===== src/rtl/ac_axis_in_buf_if.sv =====
// Stream-in and upsp read-port bundle for ac_axis_in_buf.
// The slave modport is the buffer's view; master is the producer/consumer side.
interface ac_axis_in_buf_if #(
    parameter int DATA_WIDTH = 32
);
    logic                    axis_tvalid;
    logic                    axis_tready;
    logic [DATA_WIDTH-1:0]   axis_tdata;
    logic [DATA_WIDTH/8-1:0] axis_tkeep;
    logic                    axis_tlast;
    logic                    axis_user;
    logic                    upsp_ac_rd;
    logic                    ac_upsp_rvalid;
    logic [DATA_WIDTH-1:0]   ac_upsp_rdata;

    modport slave (
        input  axis_tvalid, axis_tdata, axis_tkeep, axis_tlast, axis_user, upsp_ac_rd,
        output axis_tready, ac_upsp_rvalid, ac_upsp_rdata
    );

    modport master (
        output axis_tvalid, axis_tdata, axis_tkeep, axis_tlast, axis_user, upsp_ac_rd,
        input  axis_tready, ac_upsp_rvalid, ac_upsp_rdata
    );
endinterface


===== src/rtl/ac_axis_in_buf.sv =====
// Input access-control stage: frames AXI-Stream beats on SOF/tlast into a FIFO and
// serves upsp read requests with a fixed one-cycle latency, flagging framing errors.
module ac_axis_in_buf #(
    parameter int AXIS_DATA_WIDTH = 32,
    parameter int UPSP_DATA_WIDTH = 32,
    parameter int CRF_DATA_WIDTH  = 32,
    parameter int FIFO_DEPTH      = 16
) (
    input  logic                          clk,
    input  logic                          rst,
    input  logic                          start,
    input  logic [CRF_DATA_WIDTH-1:0]     frame_len,
    ac_axis_in_buf_if.slave               bus,
    output logic [$clog2(FIFO_DEPTH):0]   fifo_cnt,
    output logic                          frame_err,
    output logic                          in_frame_done
);
    localparam int PTR_W = $clog2(FIFO_DEPTH);
    localparam int CNT_W = PTR_W + 1;

    typedef enum logic [1:0] {IDLE, WAIT_SOF, RUN, DRAIN} state_t;

    state_t                     state, state_n;
    logic [CRF_DATA_WIDTH-1:0]  len_q, len_n;
    logic [CRF_DATA_WIDTH-1:0]  beat_cnt, beat_cnt_n;
    logic                       err_n;
    logic                       tready;
    logic                       push, pop, full, empty, keep_ok, is_last;

    logic [AXIS_DATA_WIDTH-1:0] mem [FIFO_DEPTH];
    logic [PTR_W-1:0]           wr_ptr, rd_ptr;
    logic                       rvalid_q;
    logic [UPSP_DATA_WIDTH-1:0] rdata_q;

    assign full    = (fifo_cnt == CNT_W'(FIFO_DEPTH));
    assign empty   = (fifo_cnt == '0);
    assign pop     = bus.upsp_ac_rd & ~empty;
    assign keep_ok = &bus.axis_tkeep;
    assign is_last = (beat_cnt == len_q - CRF_DATA_WIDTH'(1));

    assign bus.axis_tready    = tready;
    assign bus.ac_upsp_rvalid = rvalid_q;
    assign bus.ac_upsp_rdata  = rdata_q;

    // NOTE: every signal written here gets a default first so no path can infer a latch.
    always_comb begin
        state_n       = state;
        len_n         = len_q;
        beat_cnt_n    = beat_cnt;
        err_n         = frame_err;
        tready        = 1'b0;
        push          = 1'b0;
        in_frame_done = 1'b0;
        case (state)
            IDLE: begin
                if (start) begin
                    state_n    = WAIT_SOF;
                    len_n      = frame_len;
                    beat_cnt_n = '0;
                    err_n      = 1'b0;
                end
            end
            WAIT_SOF: begin
                tready = 1'b1;
                if (bus.axis_tvalid) begin
                    if (!keep_ok) err_n = 1'b1;
                    // Beats before the SOF marker are consumed but never stored.
                    if (bus.axis_user) begin
                        push       = 1'b1;
                        beat_cnt_n = CRF_DATA_WIDTH'(1);
                        if (len_q == CRF_DATA_WIDTH'(1)) begin
                            state_n = DRAIN;
                            if (!bus.axis_tlast) err_n = 1'b1;
                        end else if (bus.axis_tlast) begin
                            state_n = DRAIN;
                            err_n   = 1'b1;
                        end else begin
                            state_n = RUN;
                        end
                    end
                end
            end
            RUN: begin
                tready = ~full;
                if (bus.axis_tvalid && !full) begin
                    push       = 1'b1;
                    beat_cnt_n = beat_cnt + CRF_DATA_WIDTH'(1);
                    if (!keep_ok || bus.axis_user) err_n = 1'b1;
                    if (is_last) begin
                        state_n = DRAIN;
                        if (!bus.axis_tlast) err_n = 1'b1;
                    end else if (bus.axis_tlast) begin
                        state_n = DRAIN;
                        err_n   = 1'b1;
                    end
                end
            end
            DRAIN: begin
                // Done only once the final read has been presented to upsp.
                if (empty && !rvalid_q) begin
                    in_frame_done = 1'b1;
                    state_n       = IDLE;
                end
            end
            default: state_n = IDLE;
        endcase
    end

    // NOTE: sequential state uses non-blocking assignments so every register samples pre-edge values.
    always_ff @(posedge clk or posedge rst) begin
        if (rst) begin
            state     <= IDLE;
            len_q     <= '0;
            beat_cnt  <= '0;
            frame_err <= 1'b0;
        end else begin
            state     <= state_n;
            len_q     <= len_n;
            beat_cnt  <= beat_cnt_n;
            frame_err <= err_n;
        end
    end

    always_ff @(posedge clk or posedge rst) begin
        if (rst) begin
            wr_ptr   <= '0;
            rd_ptr   <= '0;
            fifo_cnt <= '0;
            rvalid_q <= 1'b0;
            rdata_q  <= '0;
        end else begin
            rvalid_q <= pop;
            if (push) wr_ptr <= wr_ptr + PTR_W'(1);
            if (pop) begin
                rd_ptr  <= rd_ptr + PTR_W'(1);
                rdata_q <= mem[rd_ptr];
            end
            case ({push, pop})
                2'b10:   fifo_cnt <= fifo_cnt + CNT_W'(1);
                2'b01:   fifo_cnt <= fifo_cnt - CNT_W'(1);
                default: fifo_cnt <= fifo_cnt;
            endcase
        end
    end

    // NOTE: storage has no reset; occupancy and pointers alone define what is valid.
    always_ff @(posedge clk) begin
        if (push) mem[wr_ptr] <= bus.axis_tdata;
    end
endmodule


===== src/flat_wrapper.sv =====
// flat-port wrapper written by rule: the top's interface ports become plain ports
module ac_axis_in_buf_flat 
#(
    parameter int AXIS_DATA_WIDTH = 32,
    parameter int UPSP_DATA_WIDTH = 32,
    parameter int CRF_DATA_WIDTH  = 32,
    parameter int FIFO_DEPTH      = 16
)
  (clk, rst, start, frame_len, fifo_cnt, frame_err, in_frame_done, bus_axis_tvalid, bus_axis_tdata, bus_axis_tkeep, bus_axis_tlast, bus_axis_user, bus_upsp_ac_rd, bus_axis_tready, bus_ac_upsp_rvalid, bus_ac_upsp_rdata);
  ac_axis_in_buf_if #(.DATA_WIDTH((32))) bus_i ();
  input  logic clk;
  input  logic rst;
  input  logic start;
  input  logic [CRF_DATA_WIDTH-1:0] frame_len;
  output logic [$clog2(FIFO_DEPTH):0] fifo_cnt;
  output logic frame_err;
  output logic in_frame_done;
  input wire logic [$bits(bus_i.axis_tvalid)-1:0] bus_axis_tvalid;
  input wire logic [$bits(bus_i.axis_tdata)-1:0] bus_axis_tdata;
  input wire logic [$bits(bus_i.axis_tkeep)-1:0] bus_axis_tkeep;
  input wire logic [$bits(bus_i.axis_tlast)-1:0] bus_axis_tlast;
  input wire logic [$bits(bus_i.axis_user)-1:0] bus_axis_user;
  input wire logic [$bits(bus_i.upsp_ac_rd)-1:0] bus_upsp_ac_rd;
  output wire logic [$bits(bus_i.axis_tready)-1:0] bus_axis_tready;
  output wire logic [$bits(bus_i.ac_upsp_rvalid)-1:0] bus_ac_upsp_rvalid;
  output wire logic [$bits(bus_i.ac_upsp_rdata)-1:0] bus_ac_upsp_rdata;
  assign bus_i.axis_tvalid = bus_axis_tvalid;
  assign bus_i.axis_tdata = bus_axis_tdata;
  assign bus_i.axis_tkeep = bus_axis_tkeep;
  assign bus_i.axis_tlast = bus_axis_tlast;
  assign bus_i.axis_user = bus_axis_user;
  assign bus_i.upsp_ac_rd = bus_upsp_ac_rd;
  assign bus_axis_tready = bus_i.axis_tready;
  assign bus_ac_upsp_rvalid = bus_i.ac_upsp_rvalid;
  assign bus_ac_upsp_rdata = bus_i.ac_upsp_rdata;
  ac_axis_in_buf #(.AXIS_DATA_WIDTH(AXIS_DATA_WIDTH), .UPSP_DATA_WIDTH(UPSP_DATA_WIDTH), .CRF_DATA_WIDTH(CRF_DATA_WIDTH), .FIFO_DEPTH(FIFO_DEPTH)) u_core (.clk(clk), .rst(rst), .start(start), .frame_len(frame_len), .bus(bus_i), .fifo_cnt(fifo_cnt), .frame_err(frame_err), .in_frame_done(in_frame_done));
endmodule

===== config.mk =====
export PLATFORM = ihp-sg13g2
export DESIGN_NAME = ac_axis_in_buf_flat
export DESIGN_NICKNAME = d
export VERILOG_FILES = /design/src/rtl/ac_axis_in_buf_if.sv /design/src/rtl/ac_axis_in_buf.sv /design/src/flat_wrapper.sv
export SDC_FILE = /design/constraint.sdc
export NUM_CORES = 1
export LEC_CHECK = 0
export BUFFER_PORTS_ARGS = -buffer_cell sg13g2_buf_1
export CAP_MARGIN = 10
export CORE_MARGIN = 17
export CORE_UTILIZATION = 25
export DETAILED_ROUTE_END_ITERATION = 6
export PLACE_DENSITY = 0.49
export SLEW_MARGIN = 30
export SYNTH_ARGS = -nofsm -noshare
export SYNTH_HDL_FRONTEND = slang
export SYNTH_SLANG_ARGS = --single-unit

===== constraint.sdc =====
create_clock -name clk -period 2.2 [get_ports clk]
set_input_delay 0.22 -clock clk [delete_from_list [all_inputs] [get_ports clk]]
set_output_delay 0.22 -clock clk [all_outputs]
set_load 0.005 [all_outputs]

# After elaboration in Yosys (flattened, before gate mapping)
# Memory sizes are Yosys's and may differ from the RTL's. A register that Yosys moved wholly into a read port is not among the register bits.
# Cells that the tools add are included.
# W data, S select, Z words.
[totals] reg_bits=81 ramBits=512 wordCells=85 out_inout_bits=41 in_bits=75 memories=1
[op_classes] bitwise=3 eq_ne=14 addsub=6 muxes=38 reduce_logical=15
[mem_list] memory="u_core.mem" depth=16 word_bits=32 rd=1 rd_ports_with_merged_regs=1 write_ports=1 line_no="ac_axis_in_buf.sv:30" text="logic [AXIS_DATA_WIDTH-1:0] mem [FIFO_DEPTH];"
[ops] operator="$mux W32" n=4
[ops] operator="$pmux W32 S3" n=1
[ops] operator="$add A32 B1 Y32 const B" n=1
[ops] operator="$eq A32 B1 Y1 const B" n=1
[ops] operator="$eq A32 B32 Y1" n=1
[ops] operator="$sub A32 B1 Y32 const B" n=1
[ops] operator="$mux W1" n=20
[ops] operator="$mux W2" n=8
[ops] operator="$pmux W5 S2" n=1
[ops] operator="$add A4 B1 Y4 const B" n=2
[ops] operator="$pmux W2 S4" n=1
[ops] operator="$reduce_and A4 Y1" n=2
[ops] operator="$eq A2 B2 Y1 const B" n=3
[ops] operator="$ne A2 B2 Y1 const B" n=3
[ops] operator="$reduce_and A6 Y1" n=1
[ops] operator="$add A5 B1 Y5 const B" n=1
[ops] operator="$eq A5 B5 Y1 const B" n=1
[ops] operator="$logic_not A5 Y1" n=1
[ops] operator="$reduce_and A5 Y1" n=1
[ops] operator="$sub A5 B1 Y5 const B" n=1
[ops] operator="$eq A2 B1 Y1 const B" n=2
[ops] operator="$ne A2 B1 Y1 const B" n=2
[ops] operator="$pmux W1 S2" n=2
[ops] operator="$logic_not A1 Y1" n=3
[ops] operator="10 further kinds" n=12

# Logic depth before layout (Yosys ltp)
[depth] word_depth=8 depth_mapped=13 mapped_depth_nobuf=8

# Least setup slack after synthesis
# OpenSTA, ideal clock, no wires.
[synth_path] path_kind="register to register" from="register u_core.len_q[2]" to="register u_core.frame_err" t_arrival_ns=1.616 setup_slack_ns=0.466 path_buffers=3 synth_period_minus_slack_ns=1.734 path_stages_with_launch=12 required_time_ns=2.082 setup_time_ns=0.118 cell_sequence="dfrbpq_1 -> buf_16 -> nor4_2 -> nand4_1 -> buf_4 -> or3_1 -> a221oi_1 -> and4_1 -> and4_1 -> buf_8 -> a21o_1 -> and3_1"
[synth_between] elab_chain_len=5 word_cells_on_any_way=9 classes_between="add/sub: 1; eq/ne: 2; mux: 6"
[synth_lines] element="start, declared" line_no="ac_axis_in_buf.sv:24" text="logic [CRF_DATA_WIDTH-1:0] len_q, len_n;"
[synth_lines] element="start signal, assigned" line_no="ac_axis_in_buf.sv:118" text="len_q <= len_n;"
[synth_lines] element="$sub A32 B1 Y32 or $eq A32 B1 Y1 (tied branches)" line_no="ac_axis_in_buf.sv:39, ac_axis_in_buf.sv:71"
[synth_lines] element="$eq A32 B32 Y1 or $mux W1 (tied branches)" line_no="ac_axis_in_buf.sv:39, ac_axis_in_buf.sv:71"
[synth_lines] element="$mux W1 (on tied branches)" line_no="ac_axis_in_buf.sv:89, ac_axis_in_buf.sv:68"
[synth_lines] element="$mux W1 (on tied branches)" line_no="ac_axis_in_buf.sv:85, ac_axis_in_buf.sv:65"
[synth_lines] element="$pmux W1 S3 (*)" line_no="ac_axis_in_buf.sv:54" text="case (state)"
[synth_lines] element="end signal, assigned" line_no="ac_axis_in_buf.sv:120" text="frame_err <= err_n;"
[synth_lines] element="end, declared" line_no="ac_axis_in_buf.sv:15" text="output logic frame_err,"
# Mark *: on every way between the ends. The rest lies on a longest branch, timed or not. The select of a mux whose other input is x is not followed.
# A chain may end at the register's enable or synchronous reset.

# Worst setup path in the final report
[layout_path] from="register u_core.state[0]" to="memory u_core.mem[7][17]"
[layout_between] elab_chain_len=4 word_cells_on_any_way=5 classes_between="eq/ne: 2; mux: 3"
[layout_lines] element="start, declared" line_no="ac_axis_in_buf.sv:23" text="state_t state, state_n;"
[layout_lines] element="start signal, assigned" line_no="ac_axis_in_buf.sv:117" text="state <= state_n;"
[layout_lines] element="$eq A2 B2 Y1 or $eq A2 B1 Y1 (tied branches)" line_no="ac_axis_in_buf.sv:54"
[layout_lines] element="$pmux W1 S2 (*)" line_no="ac_axis_in_buf.sv:54"
[layout_lines] element="$mux W1 (*)" line_no="ac_axis_in_buf.sv:148" text="if (push) mem[wr_ptr] <= bus.axis_tdata;"
[layout_lines] element="$mux W1 (implied by the code) (*)" line_no="ac_axis_in_buf.sv:148"
[layout_lines] element="end, declared" line_no="ac_axis_in_buf.sv:30"
# Mark *: on every way between the ends. The rest lies on a longest branch, timed or not.

==> run summary <==
Status
* **status** finished with violations
* **failing checks** fanout limit

Setup path
* **critical path's largest stage delay** 0.26 ns
* **top fanout value on the critical path** 8
* **cell with the biggest individual delay on the critical path** sg13g2_dfrbpq_1
* **worst endpoint data arrival time** 2.22 ns
* **worst setup path class** flop to flop
* **kind of start point of the critical path** flop
* **worst path required time** 2.42 ns
* **worst path cell trace** inv_2, nor2_2, a21oi_1, nor2_2, nand4_1, nor2_1, buf_2, buf_2, mux2_1
* **Crit. End Element** flop

Pwr
* **pwr/cell area** 673 mW/mm²
* **post-layout power** 42.7 mW
* **leakage dissipation** 9810 nW
* **IR Drop Worst-Case VDD** 0.0114 V

Routing
* **Metal2 layer wirelength in the final routing** 52.5 mm
* **number of DRC violations after detailed-routing iteration 0** 420
* **wire length per cell** 37.5 µm
* **wire length on Metal3** 52.1 mm
* **Vias** 16.6k
* **via/cell ratio** 5.95
* **First-pass DRT Iterations** 4
* **drc violations** 0
* **post-route ant nets** 0
* **length of routed Metal4 wiring** 366 µm
* **total length of routed wires** 105 mm

Layout
* **commonest cells after routing, fill and taps aside** sg13g2_dfrbpq_1, sg13g2_mux2_1, sg13g2_tiehi, sg13g2_buf_1, sg13g2_mux4_1
* **net total in the final layout** 2870
* **commonest non-fill, non-tap cell in the layout** sg13g2_dfrbpq_1
* **end-of-flow core utilization** 0.297
* **Diodes inserted** 0
* **Syn-to-layout area delta** 17.9%
* **final-layout fill cell count** 13.6k
* **fraction of final layout cells with drive strength greater than 1** 0.0801

Yosys
* **Synth warnings** 1
* **Post-Syn Area per Cell** 26.8 µm²
* **Primary FF master, synth** sg13g2_dfrbpq_1
* **top cell type's share of synthesized area** 0.568
* **leading cell types by total area after synthesis** sg13g2_dfrbpq_1, sg13g2_mux2_1, sg13g2_mux4_1
* **sequential cell area fraction in the yosys report** 0.568
* **count of different cell masters after synthesis** 35
* **Mapped Area** 0.0539 mm²
* **number of cells produced by synthesis** 2010
* **synthesized flop and latch total** 625
* **Yosys top cell by area** sg13g2_dfrbpq_1

STA
* **clock period minus final worst setup slack** 2.00 ns
* **total of endpoints with negative setup slack in the final report** 0
* **Max Freq** 501 MHz
* **remaining max-slew budget at the tightest pin** 0.813
* **final hold slack** 0.0873 ns
* **setup slack of the critical path after layout** 0.203 ns
* **pins over their fanout limit** 1
* **endpoints failing hold** 0
* **Tightest Pin Transition** 0.469 ns
* **Clock Skew** 0.0184 ns
* **sum of negative setup slack** 0 ns
* **Slew Limit Fails** 0
* **Period Utilization, post-route** 0.908
* **RSZ-0062 raised after global routing** no

Clock network
* **number of buffers created by CTS** 96
* **clock-pin slew on the worst setup and hold paths** 0.03 ns
* **TritonCTS clock tree** built
* **insertion delay to the later sink of the worst-skew pair** 0.35 ns
* **maximum level of the CTS H-tree** 4
* **number of sinks handled by clock tree synthesis** 625
* **Max clock buf depth** 3
* **root buffer selected by CTS** sg13g2_buf_16

Global routing
* **grt ovf** 0
* **global-route wire length before repair** 153 mm
* **maximum number of pins on one net before global-route repair** 17
* **number of antenna violations at the first check in global routing** 0
* **via count of the first global-routing pass** 18.9k
* **global-route total usage across every layer** 0.0545

Die
* **y dimension of the die** 498 µm
* **total number of placement rows** 122
* **tap cell instance count** 0
* **starting utilization of the core area** 0.252
* **die width** 498 µm
* **Die ar.** 0.248 mm²
* **I/O pin count** 116
* **Placeable Area** 0.214 mm²

Placement
* **Routability Congestion** 0.467
* **post-placement worst setup slack** -0.00203 ns
* **DP Wirelength** 77.1 mm
* **number of buffers inserted by port buffering** 115

Job
* **number of violations of the max-capacitance limit** 0

Min path
* **min-delay worst type** primary input to flop

report_power, final:
| part | switching [mW] | internal, mW |
|---|---|---|
| sequential | 1.62 | 20.9 |
| combinational | 3.68 | 6.51 |
| clock | 3.52 | 6.47 |
| total | 8.83 | 33.9 |
through the flow:
step,instances,cell area (µm²)
after floorplan,2521,57600
after global placement,2662,58500
after detailed placement,2662,58500
after CTS,2795,63500
after global routing,2796,63500
final,2796,63500
synth_stat cells (8+ instances only):
master	n
sg13g2_nor2_1	62
sg13g2_buf_1	148
sg13g2_nand4_1	16
sg13g2_xor2_1	29
sg13g2_nand2b_1	10
sg13g2_nand2_1	37
sg13g2_buf_8	21
sg13g2_xnor2_1	45
sg13g2_nand3_1	20
sg13g2_mux2_1	581
sg13g2_a21oi_1	18
sg13g2_nor4_2	8
sg13g2_nor3_1	24
sg13g2_buf_2	42
sg13g2_inv_1	21
sg13g2_and4_1	9
sg13g2_mux4_1	160
sg13g2_dfrbpq_1	625
sg13g2_nor2b_1	16
sg13g2_o21ai_1	15
sg13g2_buf_4	37
registers in the layout, indices dropped and copies added, names as in the netlist:
name / count
u_core.mem: 512
u_core.state: 2
u_core.wr_ptr: 4
u_core.bus.ac_upsp_rvalid: 1
u_core.rd_ptr: 4
u_core.bus.ac_upsp_rdata: 32
u_core.beat_cnt: 32
u_core.len_q: 32
u_core.fifo_cnt: 5
u_core.frame_err: 1
cells by family (layout without fill, tap and decap cells):
family,after synthesis,after routing,synth area share
multiplexers,741,741,0.309
other,1,512,0.000135
buffers and inverters,272,547,0.0494
AND/OR/NAND/NOR,246,246,0.0433
AO/OA/AOI/OAI,51,51,0.00990
XOR/XNOR,74,74,0.0199
flip-flops,625,625,0.568
final cells by class:
class	count	area (µm²)	share of cell area
inverters	23	131	0.00206
clock inverters	1	5.44	0.0000857
flip-flops and latches	625	30600	0.482
multi-input cells	1112	20600	0.324
repair buffers	425	3990	0.0629
clock buffers	98	4450	0.0700
tie cells	512	3720	0.0585
metal layers:
layer	track usage	vias to the layer above	share of wire
Metal5	0	-	0
Metal4	0	0	0.0035
Metal3	0.0992	57	0.50
Metal2	0.120	7615	0.50
Metal1	-	8974	-
repair_timing:
item,CTS,global route
hold endpoints to repair,36,0
pin swaps,0,1
setup endpoints to repair,6,48
gates cloned,0,0
setup buffers,0,1
gates resized for setup,1,1
hold buffers,34,0
final timing paths:
path | start | to | slack [ns] | cells past startpoint
setup / recovery | u_core.state[0]$_DFFE_PP0P_ | u_core.mem[7][17]$_DFFE_PP_ | 0.20 | 9
hold / removal | frame_len[10] | u_core.len_q[10]$_DFFE_PP0P_ | 0.09 | 3
setup reg to reg | u_core.state[0]$_DFFE_PP0P_ | u_core.mem[7][17]$_DFFE_PP_ | 0.20 | 9
hold reg to reg | u_core.beat_cnt[29]$_DFFE_PP0P_ | u_core.beat_cnt[29]$_DFFE_PP0P_ | 0.31 | 2
max in group asynchronous | rst | u_core.len_q[25]$_DFFE_PP0P_ | 1.28 | 5
min in group asynchronous | rst | u_core.bus.ac_upsp_rdata[16]$_DFFE_PP0P_ | 0.46 | 3
critical path: cells and delay by family (launching register included):
family | cells | cell delay, ns
and+or+nand+nor | 4 | 0.73
buffers and inverters | 3 | 0.50
DFF | 1 | 0.26
AOI/OAI and AO/OA | 1 | 0.19
muxes | 1 | 0.19
Power figures use the tool's default switching activity.
